--- config.mk ---
export PLATFORM = asap7
export DESIGN_NAME = spike_encoder_flat
export DESIGN_NICKNAME = d
export VERILOG_FILES = /design/src/rtl/snn_pkg.sv /design/src/rtl/spike_encoder_if.sv /design/src/rtl/spike_encoder_channel.sv /design/src/rtl/spike_encoder.sv /design/src/flat_wrapper.sv
export SDC_FILE = /design/constraint.sdc
export NUM_CORES = 1
export LEC_CHECK = 0
export BUFFER_PORTS_ARGS = -buffer_cell BUFx2_ASAP7_75t_R
export CAP_MARGIN = 20
export CORE_ASPECT_RATIO = 0.75
export CORE_MARGIN = 1.2
export CORE_UTILIZATION = 67
export CORNER = BC
export DETAILED_ROUTE_END_ITERATION = 10
export HOLD_SLACK_MARGIN = 6.0
export MAX_ROUTING_LAYER = M5
export PLACE_DENSITY = 0.87
export SYNTH_ARGS = -nofsm -noshare
export SYNTH_HDL_FRONTEND = slang
export SYNTH_SLANG_ARGS = --single-unit
--- constraint.sdc ---
# times in ps, capacitances in fF
create_clock -name clk -period 850 [get_ports clk]
set_input_delay 170 -clock clk [delete_from_list [all_inputs] [get_ports clk]]
set_output_delay 170 -clock clk [all_outputs]
set_load 0.5 [all_outputs]
--- src/rtl/snn_pkg.sv ---
// Shared definitions for the spiking-network blocks.
//   state_t    : encoder control states (IDLE, RUN, DONE)
//   LFSR_WIDTH : width of the per-channel pseudo-random generators
//   LFSR_TAPS  : Galois feedback mask for x^16+x^14+x^13+x^11+1
//   lfsr_step  : one right-shifting Galois LFSR advance
//   lfsr_seed  : per-channel seed derivation (base ^ index, never zero)
package snn_pkg;

   typedef enum logic [1:0] {
      IDLE = 2'd0,
      RUN  = 2'd1,
      DONE = 2'd2
   } state_t;

   localparam int LFSR_WIDTH = 16;
   localparam logic [LFSR_WIDTH-1:0] LFSR_TAPS = 16'hB400;

   function automatic logic [LFSR_WIDTH-1:0] lfsr_step(input logic [LFSR_WIDTH-1:0] s);
      lfsr_step = s[0] ? ((s >> 1) ^ LFSR_TAPS) : (s >> 1);
   endfunction

   // An all-zero LFSR would lock up, so a zero result is replaced by 1.
   function automatic logic [LFSR_WIDTH-1:0] lfsr_seed(input logic [LFSR_WIDTH-1:0] base,
                                                       input int unsigned idx);
      logic [LFSR_WIDTH-1:0] s;
      s = base ^ LFSR_WIDTH'(idx);
      lfsr_seed = (s == '0) ? {{(LFSR_WIDTH-1){1'b0}}, 1'b1} : s;
   endfunction

endpackage

--- src/rtl/spike_encoder_if.sv ---
// Load and timestep channels of the spike encoder.
// Handshake rule (both channels): a transfer happens on a rising clock edge
// where valid && ready; the source holds valid and its data stable until then.
//   load_valid/load_ready/load_data : intensity vector, channel c at [c*W +: W]
//   step_valid/step_ready/spike_out : one spike vector per timestep
// master = the side feeding intensities and consuming timesteps,
// slave  = the encoder.
interface spike_encoder_if #(
   parameter int NUM_CHANNELS    = 4,
   parameter int INTENSITY_WIDTH = 8
);
   logic                                    load_valid;
   logic                                    load_ready;
   logic [NUM_CHANNELS*INTENSITY_WIDTH-1:0] load_data;
   logic                                    step_valid;
   logic                                    step_ready;
   logic [NUM_CHANNELS-1:0]                 spike_out;

   modport master (
      output load_valid, load_data, step_ready,
      input  load_ready, step_valid, spike_out
   );

   modport slave (
      input  load_valid, load_data, step_ready,
      output load_ready, step_valid, spike_out
   );
endinterface

--- src/rtl/spike_encoder_channel.sv ---
// One encoder channel: intensity, phase accumulator, LFSR and spike bit.
//   clk, rst       : clock, asynchronous active-low reset
//   load           : capture load_intensity
//   load_intensity : new intensity word
//   init           : clear phase and reseed LFSR (start of a run)
//   advance        : compute the next timestep's spike
//   mode           : 0 = phase accumulator, 1 = LFSR comparison
//   spike          : registered spike bit of the current timestep
// load/init/advance may coincide on the start edge; the step computed then
// must see the new intensity and the freshly cleared phase/seed, so the
// datapath works on the "effective" values rather than the registers.
module spike_encoder_channel
   import snn_pkg::*;
#(
   parameter int                    INTENSITY_WIDTH = 8,
   parameter logic [LFSR_WIDTH-1:0] SEED            = 16'h0001
) (
   input  logic                       clk,
   input  logic                       rst,
   input  logic                       load,
   input  logic [INTENSITY_WIDTH-1:0] load_intensity,
   input  logic                       init,
   input  logic                       advance,
   input  logic                       mode,
   output logic                       spike
);

   logic [INTENSITY_WIDTH-1:0] intensity;
   logic [INTENSITY_WIDTH-1:0] phase;
   logic [LFSR_WIDTH-1:0]      lfsr;

   logic [INTENSITY_WIDTH-1:0] int_eff;
   logic [INTENSITY_WIDTH-1:0] phase_base;
   logic [LFSR_WIDTH-1:0]      lfsr_base;
   logic [INTENSITY_WIDTH:0]   sum;
   logic [LFSR_WIDTH-1:0]      lfsr_adv;
   logic                       spike_next;

   always_comb begin
      int_eff    = load ? load_intensity : intensity;
      phase_base = init ? '0 : phase;
      lfsr_base  = init ? SEED : lfsr;
      sum        = {1'b0, phase_base} + {1'b0, int_eff};
      lfsr_adv   = lfsr_step(lfsr_base);
      // Carry-out of the accumulator is the deterministic spike.
      spike_next = mode ? (int_eff > lfsr_adv[INTENSITY_WIDTH-1:0]) : sum[INTENSITY_WIDTH];
   end

   always_ff @(posedge clk or negedge rst) begin
      if (!rst) begin
         intensity <= '0;
         phase     <= '0;
         lfsr      <= SEED;
         spike     <= 1'b0;
      end else begin
         if (load) intensity <= load_intensity;
         if (advance) begin
            phase <= sum[INTENSITY_WIDTH-1:0];
            lfsr  <= lfsr_adv;
            spike <= spike_next;
         end else if (init) begin
            phase <= '0;
            lfsr  <= SEED;
         end
      end
   end

endmodule

--- src/rtl/spike_encoder.sv ---
// Rate-coded spike train generator.
//   clk, rst  : clock, asynchronous active-low reset
//   bus       : load channel (intensities) and step channel (spike vectors)
//   mode      : 0 deterministic, 1 stochastic; sampled at start
//   start     : begin a run (IDLE only)
//   num_steps : timesteps to emit; sampled at start
//   busy      : high while emitting timesteps
//   done      : one-cycle pulse after the last timestep
//   dbg_state : current control state
// Each timestep is computed on the edge that enters RUN or completes the
// previous handshake, so spike_out is always a register output.
module spike_encoder
   import snn_pkg::*;
#(
   parameter int                    NUM_CHANNELS    = 4,
   parameter int                    INTENSITY_WIDTH = 8,
   parameter int                    STEP_WIDTH      = 16,
   parameter logic [LFSR_WIDTH-1:0] SEED            = 16'hACE1
) (
   input  logic                  clk,
   input  logic                  rst,
   spike_encoder_if.slave        bus,
   input  logic                  mode,
   input  logic                  start,
   input  logic [STEP_WIDTH-1:0] num_steps,
   output logic                  busy,
   output logic                  done,
   output state_t                dbg_state
);

   state_t                  state, state_next;
   logic [STEP_WIDTH-1:0]   count;
   logic [STEP_WIDTH-1:0]   count_inc;
   logic [STEP_WIDTH-1:0]   steps_reg;
   logic                    mode_reg;
   logic                    mode_eff;
   logic                    load_en;
   logic                    init;
   logic                    advance;
   logic [NUM_CHANNELS-1:0] spike_vec;

   assign count_inc = count + STEP_WIDTH'(1);

   always_comb begin
      state_next = state;
      load_en    = 1'b0;
      init       = 1'b0;
      advance    = 1'b0;
      mode_eff   = mode_reg;
      case (state)
         IDLE: begin
            load_en = bus.load_valid;
            if (start) begin
               init     = 1'b1;
               mode_eff = mode;
               if (num_steps == '0) begin
                  state_next = DONE;
               end else begin
                  advance    = 1'b1;
                  state_next = RUN;
               end
            end
         end
         RUN: begin
            if (bus.step_ready) begin
               if (count_inc == steps_reg) state_next = DONE;
               else                        advance    = 1'b1;
            end
         end
         DONE:    state_next = IDLE;
         default: state_next = IDLE;
      endcase
   end

   always_ff @(posedge clk or negedge rst) begin
      if (!rst) begin
         state     <= IDLE;
         count     <= '0;
         steps_reg <= '0;
         mode_reg  <= 1'b0;
      end else begin
         state <= state_next;
         if (state == IDLE && start) begin
            count     <= '0;
            steps_reg <= num_steps;
            mode_reg  <= mode;
         end else if (state == RUN && bus.step_ready) begin
            count <= count_inc;
         end
      end
   end

   for (genvar c = 0; c < NUM_CHANNELS; c++) begin : g_ch
      localparam logic [LFSR_WIDTH-1:0] CH_SEED = lfsr_seed(SEED, c);
      spike_encoder_channel #(
         .INTENSITY_WIDTH (INTENSITY_WIDTH),
         .SEED            (CH_SEED)
      ) u_ch (
         .clk            (clk),
         .rst            (rst),
         .load           (load_en),
         .load_intensity (bus.load_data[c*INTENSITY_WIDTH +: INTENSITY_WIDTH]),
         .init           (init),
         .advance        (advance),
         .mode           (mode_eff),
         .spike          (spike_vec[c])
      );
   end

   assign bus.spike_out  = spike_vec;
   assign bus.load_ready = (state == IDLE);
   assign bus.step_valid = (state == RUN);
   assign busy           = (state == RUN);
   assign done           = (state == DONE);
   assign dbg_state      = state;

endmodule

--- src/flat_wrapper.sv ---
// flat-port wrapper written by rule: the top's interface ports become plain ports
module spike_encoder_flat import snn_pkg::*;
#(
   parameter int                    NUM_CHANNELS    = 4,
   parameter int                    INTENSITY_WIDTH = 8,
   parameter int                    STEP_WIDTH      = 16,
   parameter logic [LFSR_WIDTH-1:0] SEED            = 16'hACE1
)
  (clk, rst, mode, start, num_steps, busy, done, dbg_state, bus_load_valid, bus_load_data, bus_step_ready, bus_load_ready, bus_step_valid, bus_spike_out);
  spike_encoder_if #(.NUM_CHANNELS(NUM_CHANNELS), .INTENSITY_WIDTH(INTENSITY_WIDTH)) bus_i ();
  input  logic clk;
  input  logic rst;
  input  logic mode;
  input  logic start;
  input  logic [STEP_WIDTH-1:0] num_steps;
  output logic busy;
  output logic done;
  output state_t dbg_state;
  input wire logic [$bits(bus_i.load_valid)-1:0] bus_load_valid;
  input wire logic [$bits(bus_i.load_data)-1:0] bus_load_data;
  input wire logic [$bits(bus_i.step_ready)-1:0] bus_step_ready;
  output wire logic [$bits(bus_i.load_ready)-1:0] bus_load_ready;
  output wire logic [$bits(bus_i.step_valid)-1:0] bus_step_valid;
  output wire logic [$bits(bus_i.spike_out)-1:0] bus_spike_out;
  assign bus_i.load_valid = bus_load_valid;
  assign bus_i.load_data = bus_load_data;
  assign bus_i.step_ready = bus_step_ready;
  assign bus_load_ready = bus_i.load_ready;
  assign bus_step_valid = bus_i.step_valid;
  assign bus_spike_out = bus_i.spike_out;
  spike_encoder #(.NUM_CHANNELS(NUM_CHANNELS), .INTENSITY_WIDTH(INTENSITY_WIDTH), .STEP_WIDTH(STEP_WIDTH), .SEED(SEED)) u_core (.clk(clk), .rst(rst), .bus(bus_i), .mode(mode), .start(start), .num_steps(num_steps), .busy(busy), .done(done), .dbg_state(dbg_state));
endmodule
=== Word level (Yosys, flattened, before mapping) ===
Index checks and enable logic that the tools add are counted.

* $add $sub $neg: 5
* Eq/ne operators: 6
* Magnitude comparators: 4
* Reduce and logical (&&, ||, !) cells: 6
* Shift-type cells: 0
* Div/mod/pow operators: 0
* Multiply operators: 0
* Mux-type cells: 45
* Bitwise logic cells: 4

{| class="wikitable"
|+ Operators with widths
! kind !! number
|-
| $mux 16 || 14
|-
| $mux 8 || 12
|-
| $add 8x8->9 || 4
|-
| $gt 8x8->1 || 4
|-
| $add 16x1->16 const B || 1
|-
| $eq 16x16->1 || 1
|-
| $logic_not 16->1 || 1
|-
| $not 3->4 || 4
|-
| $mux 1 || 13
|-
| $mux 2 || 4
|-
| $ne 2x2->1 const B || 2
|-
| $pmux 2 s2 || 1
|-
| $reduce_and 3->1 || 1
|-
| $eq 2x1->1 const B || 1
|-
| $eq 2x2->1 const B || 1
|-
| $logic_and 1x1->1 || 2
|-
| $logic_not 2->1 || 1
|-
| $ne 2x1->1 const B || 1
|-
| $pmux 1 s2 || 1
|-
| $reduce_bool 2->1 || 1
|}

* Logic and storage cells: 90
* Input port bits: 54
* ROM bits: 0
* Flip-flop bits (word level): 167
* Bits in latches: 0
* Memory bits (writable): 0
* Memories: 0

=== Logic depth before layout (Yosys ltp) ===
Gate-level depths: netlist of run 1.

* Depth after elaboration: 7
* Depth in mapped cells: 15

=== By module ===
Synthesis of run 1 repeated with hierarchy kept, for this count alone.

* Cell total of the unflattened synthesis: 1238
* Area, all modules: 177.322 um^2

{| class="wikitable"
|+ Modules (own cells, without submodules)
! module !! area each (um^2) !! cells each !! times used
|-
| spike_encoder_channel at u_core.g_ch[3].u_ch || 36.304 || 252 || 1
|-
| spike_encoder_channel at u_core.g_ch[2].u_ch || 36.231 || 256 || 1
|-
| spike_encoder_channel at u_core.g_ch[1].u_ch || 36.086 || 252 || 1
|-
| spike_encoder_channel at u_core.g_ch[0].u_ch || 36.027 || 254 || 1
|-
| spike_encoder || 32.674 || 224 || 1
|}

=== Least setup slack after synthesis of run 1 ===
OpenSTA, ideal clock, no wires.

* Path kind: in2reg
* Start: input port bus_load_valid
* End: register u_core.g_ch[3].u_ch.phase[7]
* Path slack: 414.6 ps
* Setup time: 14.9 ps
* Data arrival time: 420.5 ps
* Stages on the path: 11
* Buffers on the path: 1
* Cells stage by stage: NAND3x2 BUFx6f NAND2x1 AO33x2 AO32x1 OA211x2 OR5x1 AND5x1 AO22x1 XOR2x2 AO32x1

* Cells in the longest elaborated chain, start to end: 4

{| class="wikitable"
|+ Ends and longest elaborated chain
! item !! RTL line !! RTL
|-
| start: declaration || flat_wrapper.sv:19 || <nowiki>input wire logic [$bits(bus_i.load_valid)-1:0] bus_load_valid;</nowiki>
|-
| $mux 1 || spike_encoder.sv:50 || <nowiki>case (state)</nowiki>
|-
| $mux 8 || spike_encoder_channel.sv:40 || <nowiki>int_eff = load ? load_intensity : intensity;</nowiki>
|-
| $add 8x8->9 || spike_encoder_channel.sv:43 || <nowiki>sum = {1'b0, phase_base} + {1'b0, int_eff};</nowiki>
|-
| $mux 8 || spike_encoder_channel.sv:57 || <nowiki>if (advance) begin</nowiki>
|-
| end signal: assignment || spike_encoder_channel.sv:58 || <nowiki>phase <= sum[INTENSITY_WIDTH-1:0];</nowiki>
|-
| end: declaration || spike_encoder_channel.sv:29 || <nowiki>logic [INTENSITY_WIDTH-1:0] phase;</nowiki>
|}

No other way between the ends.
A chain may end at the register's enable or synchronous reset.

=== Worst setup path in the final report of run 1 ===
* Start: register u_core.count[0]
* End: register u_core.g_ch[2].u_ch.phase[3]

* Cells in the longest elaborated chain, start to end: 6

{| class="wikitable"
|+ Ends and longest elaborated chain
! item !! RTL line !! RTL
|-
| start: declaration || spike_encoder.sv:32 || <nowiki>logic [STEP_WIDTH-1:0] count;</nowiki>
|-
| start signal: assignment || spike_encoder.sv:88 || <nowiki>count <= count_inc;</nowiki>
|-
| $add 16x1->16 || spike_encoder.sv:42 || <nowiki>assign count_inc = count + STEP_WIDTH'(1);</nowiki>
|-
| $eq 16x16->1 || spike_encoder.sv:66 || <nowiki>if (count_inc == steps_reg) state_next = DONE;</nowiki>
|-
| $mux 1 || spike_encoder.sv:66 ||
|-
| $mux 1 || spike_encoder.sv:65 || <nowiki>if (bus.step_ready) begin</nowiki>
|-
| $pmux 1 s2 || spike_encoder.sv:50 ||
|-
| $mux 8 || spike_encoder_channel.sv:57 ||
|-
| end signal: assignment || spike_encoder_channel.sv:58 ||
|-
| end: declaration || spike_encoder_channel.sv:29 ||
|}

No other way between the ends.

==> results of run 1 <==
[final timing paths]
kind	endpoint	cells past startpoint
max	u_core.g_ch[2].u_ch.phase[3]	10
min	u_core.g_ch[2].u_ch.lfsr[6]	1
max reg2reg	u_core.g_ch[2].u_ch.phase[3]	10
min reg2reg	u_core.g_ch[2].u_ch.lfsr[6]	1
max in group asynchronous	u_core.g_ch[1].u_ch.lfsr[7]	2
min in group asynchronous	u_core.g_ch[3].u_ch.phase[1]	1
[power by group]
part           internal [mW]  switching [mW]
sequential             0.439          0.0996
clock                  0.156           0.119
combinational          0.530           0.446
total                   1.12           0.664
[synth_stat cells, drive strengths merged, types with 13 or more instances]
cell type  count
INV           93
AND2          79
AND4          13
OR4           15
OAI21         29
OR2           44
NOR2          69
MAJ           13
OR3           36
OA21          63
AO32          23
DFFASRHQN    167
XOR2          27
XNOR2         54
NAND2        109
AND3          42
BUF           84
AOI21         22
OA211         35
AO221         15
AO21         149
[kinds of logic (layout without fill, tap and decap cells)]
group / Yosys count / in the layout / synth area share
xor gates and xnor gates: 81 / 81 / 0.0760
and+or+nand+nor: 439 / 439 / 0.237
buffers and inverters: 177 / 196 / 0.0656
DFF: 167 / 167 / 0.369
adders and majority gates: 13 / 13 / 0.00993
AOI/OAI and AO/OA: 380 / 380 / 0.242
other: 1 / 167 / 0.000255
[per-layer routing]
| layer | vias to the layer above | wire length [µm] |
|---|---|---|
| M1 | 4535 | - |
| M2 | 6969 | 1230 |
| M3 | 930 | 1640 |
| M4 | 74 | 434 |
| M5 | 0 | 69 |
| M6 | 0 | 0 |
| M7 | - | 0 |
[critical path, stage by stage, from the launching register on]
cell,delay [ps]
DFFASRHQNx1,65
OR5x1,62
OR2x2,36
OR3x1,23
OA211x2,27
OA211x2,30
AO31x2,39
BUFx3,54
NAND2x1,57
AND3x1,26
OA21x2,17
[area by class of cell]
type	instances	share of cell area
sequential	167	0.340
clock buffer	25	0.0249
inverter	93	0.0226
clock inverter	7	0.00580
timing repair buffer	71	0.0292
tap	100	0.0157
tie	167	0.0392
multi-input combinational	913	0.523
==> impl_metrics.toml, run 1 <==
[status]
status = "completed"

[timing]
setup_viol = 0
relSlewSlack = 0.0679
finalMaxSlewViolations = 0
hold_ws_ps = 37.8
clock.fmax_mhz = 2080
hold_viol_final = 0
grt_setup_unrepaired = "no"
setup_tns_ps = 0
period_share = 0.565
setup_slack_ps = 370
fin_crit_ps = 480
worst_pin_slew_ps = 298
finClkSkew_ps = 6.38

[logic_synthesis]
synth_seq_cells = 167
ys_warn_count = 1
syn_avg_cell_area_um2 = 0.137
synthCells = 1258
yosysTopAreaCell = "DFFASRHQNx1"
ys_seq_area_frac = 0.369
synth_top_area_share = 0.369
synth_area_um2 = 172
synthFlopType = "DFFASRHQNx1"
yosysUniqueCellTypes = 46
async_reset_ff_frac = 1.00
synth.area.top_cells = "DFFASRHQNx1 (37%), AO21x1 (7.6%), NAND2x1 (5.6%)"

[clock_network]
numCtsBuffers = 17
post_cts_resized = 0
cts_root_buf = "BUFx4"
cts_tree = "built"
clock_latency_ps = 66
clk_pin_slew_worst_paths_ps = 15
cts_sinks = 167
cts_setup_buffers = 0
clockBufferDepth = 2
htreeDepth = 4
holdBufCountCts = 0

[critical_path]
startpoint_type = "register"
rrSetupSlack_ps = 370
r2r_start = "u_core.count[0]"
startpoint = "u_core.count[0]"
critPathCaptureType = "register"
path_max_fanout = 53
crit_type = "reg -> reg"
crit_arrival_ps = 530
required_ps = 900

[final_layout]
seq_area_um2 = 63.3
most-common-layout-cells = "DFFASRHQNx1 (167), TIEHIx1 (167), AO21x1 (149), NAND2x1 (109), INVx1 (84)"
largest-register = "u_core.g_ch.u_ch.lfsr"
fillers = 1223
post-route-util = 0.749
final_area_um2 = 186
largest_reg_flops = 64
diodes = 0
final_nets = 1484
top_regs = "u_core.g_ch.u_ch.lfsr: 64 flops, u_core.g_ch.u_ch.intensity: 32 flops, u_core.g_ch.u_ch.phase: 32 flops"
area_growth_pct = 8.39
multi_input_area_um2 = 97.3
drive_gt1_frac = 0.306
fin_cells = 1543

[placement]
dp_hpwl_um = 2300
dpl_cell_area_um2 = 180
dp.cells = 1511
routabilityCongestion = 0.624
place.port_buffers = 63
post-place-ws_ps = 320

[detailed_routing]
wl_per_cell_um = 2.19
dr_total_vias = 12508
drtIter0Drc = 359
via_per_inst = 8.11
wl_um = 3380
drcViolationCount = 0
dr.pass1.iters = 4
ant_nets = 0

[die]
fp.dieW_um = 20.9
std_cell_rows = 50
core_area_um2 = 249
die_area_um2 = 340
die_h_um = 16.3
start_util = 0.691
top_level_ports = 64

[min_path]
min_from = "u_core.g_ch[2].u_ch.lfsr[7]"
hold_path_class = "reg -> reg"

[global_route]
grtUsagem3 = 0.237
grt_pass1_wl_um = 5430
grtUsagem4 = 0.0238
grtUsageTotal = 0.158
use_m2 = 0.310
grt-busiest-layer = "M2"
grt-ovfl-total = 0
grt_max_degree = 107
grt_pass1_vias = 10848

[pwr]
leakagePower_nw = 101
max-vdd-ir-drop_mv = 2.44
powerDensity_nw_per_um2 = 9610
power.total_mw = 1.79

[run]
drv_cap = 0
Power figures use the tool's default switching activity.
==> run 2: changes to the inputs <==
CORE_UTILIZATION = 56   (was 67)
PLACE_DENSITY = 0.78   (was 0.87)
clock period = 385 ps   (was 850 ps; I/O delays follow)
==> impl_metrics.toml, run 2 (synthesized netlist as in run 1, its figures left out) <==
[detailed_routing]
wl_per_cell_um = 2.16
wl_um = 3430
via_per_inst = 7.84
dr_total_vias = 12442
drcViolationCount = 0
dr.pass1.iters = 4
ant_nets = 0
drtIter0Drc = 424

[critical_path]
startpoint_type = "register"
rrSetupSlack_ps = 22
critPathCaptureType = "register"
critical-path-max-stage-delay_ps = 53
required_ps = 434
ff2ff_path_depth = 11
crit_chain = "OR5x1, BUFx3, OR3x1, AO21x1, AOI22x1, AND5x1, AND5x1, NOR2x1, BUFx6f, NAND3x1, AO32x1"
crit_top_cell = "AND5x1"
worst_path_max_delay_cell = "OR5x1"
crit_arrival_ps = 412
crit_type = "reg -> reg"
path_max_fanout = 23
worst_r2r_endpoint = "u_core.g_ch[0].u_ch.phase[4]"
r2r_start = "u_core.count[3]"

[timing]
setup_viol = 0
relSlewSlack = 0.329
fin_crit_ps = 363
setup_slack_ps = 22.3
setup_tns_ps = 0
clock.fmax_mhz = 2760
period_share = 0.942
finalMaxSlewViolations = 0
hold_viol_final = 0
finClkSkew_ps = 5.53
grt_setup_unrepaired = "no"
worst_pin_slew_ps = 215

[clock_network]
htreeDepth = 4
clk_pin_slew_worst_paths_ps = 15
clockBufferDepth = 2
cts_tree = "built"
cts_setup_buffers = 0
cts_sinks = 167
numCtsBuffers = 17
holdBufCountCts = 0
post_cts_resized = 0
clock_latency_ps = 66
cts_root_buf = "BUFx4"

[min_path]
min_from = "num_steps[3]"
hold_path_class = "in -> reg"
min_to = "u_core.steps_reg[3]"
hold_path_depth = 2

[die]
die_area_um2 = 397
std_cell_rows = 55
die_h_um = 17.6
top_level_ports = 64
start_util = 0.574
fp.dieW_um = 22.6
core_area_um2 = 299

[final_layout]
top_regs = "u_core.g_ch.u_ch.lfsr: 64 flops, u_core.g_ch.u_ch.intensity: 32 flops, u_core.g_ch.u_ch.phase: 32 flops"
largest-register = "u_core.g_ch.u_ch.lfsr"
fillers = 1543
largest_reg_flops = 64
final_nets = 1522
post-route-util = 0.633
diodes = 0
drive_gt1_frac = 0.323
seq_area_um2 = 63.3
most-common-layout-cells = "DFFASRHQNx1 (167), TIEHIx1 (167), AO21x1 (149), NAND2x1 (109), INVx1 (84)"
area_growth_pct = 10.3
multi_input_area_um2 = 97.3

[pwr]
leakagePower_nw = 105
powerDensity_nw_per_um2 = 20800
power.total_mw = 3.94
max-vdd-ir-drop_mv = 6.02

[global_route]
grt_pass1_wl_um = 5520
grt_max_degree = 80
grtUsageTotal = 0.138
grt-ovfl-total = 0
grt_pass1_vias = 10980

[status]
status = "completed"

[placement]
routabilityCongestion = 0.631
place.port_buffers = 63
dp_hpwl_um = 2460
post-place-ws_ps = 6.67

[run]
drv_cap = 0
==> run 2: metrics by stage <==
stage | instance area, µm² | hold WS (ps) | cells
finish | 189 | 24.8 | 1588
detailed placement | 185 | 38.7 | 1559
global placement | 185 | 38.3 | 1559
floorplan | 179 | 37.5 | 1424
global route | 189 | 20.5 | 1588
CTS | 189 | 23.3 | 1588
==> run 2: final cells by class <==
type,count,share of cell area
clock buffers,23,0.0231
repair buffers,109,0.0490
tie cells,167,0.0386
well taps,110,0.0169
multi-input cells,913,0.514
flip-flops and latches,167,0.334
inverters,93,0.0222
clock inverters,6,0.00262
==> run 2: how the worst max path moves through the flow <==
stage | startpoint | to | slack [ps] | cells past startpoint
2_1_floorplan | bus_load_valid | u_core.g_ch[3].u_ch.phase[7] | 43 | 11
3_3_place_gp | bus_load_valid | u_core.g_ch[2].u_ch.phase[7] | 10 | 12
3_5_place_dp | bus_load_valid | u_core.g_ch[2].u_ch.phase[7] | 7 | 12
4_1_cts | u_core.dbg_state[0] | u_core.g_ch[2].u_ch.phase[7] | 31 | 11
5_1_grt | u_core.count[4] | u_core.g_ch[3].u_ch.lfsr[12] | 17 | 10
6_report | u_core.count[3] | u_core.g_ch[0].u_ch.phase[4] | 22 | 11
==> run 2: worst max-delay path, delay by kind of cell, from the launching register on <==
family                 cells  cell delay (ps)
flip-flops                 1               45
AO/OA/AOI/OAI              3               46
buffers and inverters      2               51
AND/OR/NAND/NOR            6              189
==> run 2: where the power goes <==
group,internal (mW),switching [mW],total [mW]
sequential,0.968,0.205,1.17
clock,0.321,0.255,0.577
combinational,1.19,1.00,2.19
total,2.48,1.46,3.94
==> run 2: per-layer routing <==
layer,routed length [µm],part of all wire,global-route usage
M7,0,0,-
M6,0,0,-
M5,74,0.022,0.0213
M4,378,0.11,0.0221
M3,1660,0.49,0.208
M2,1310,0.38,0.266
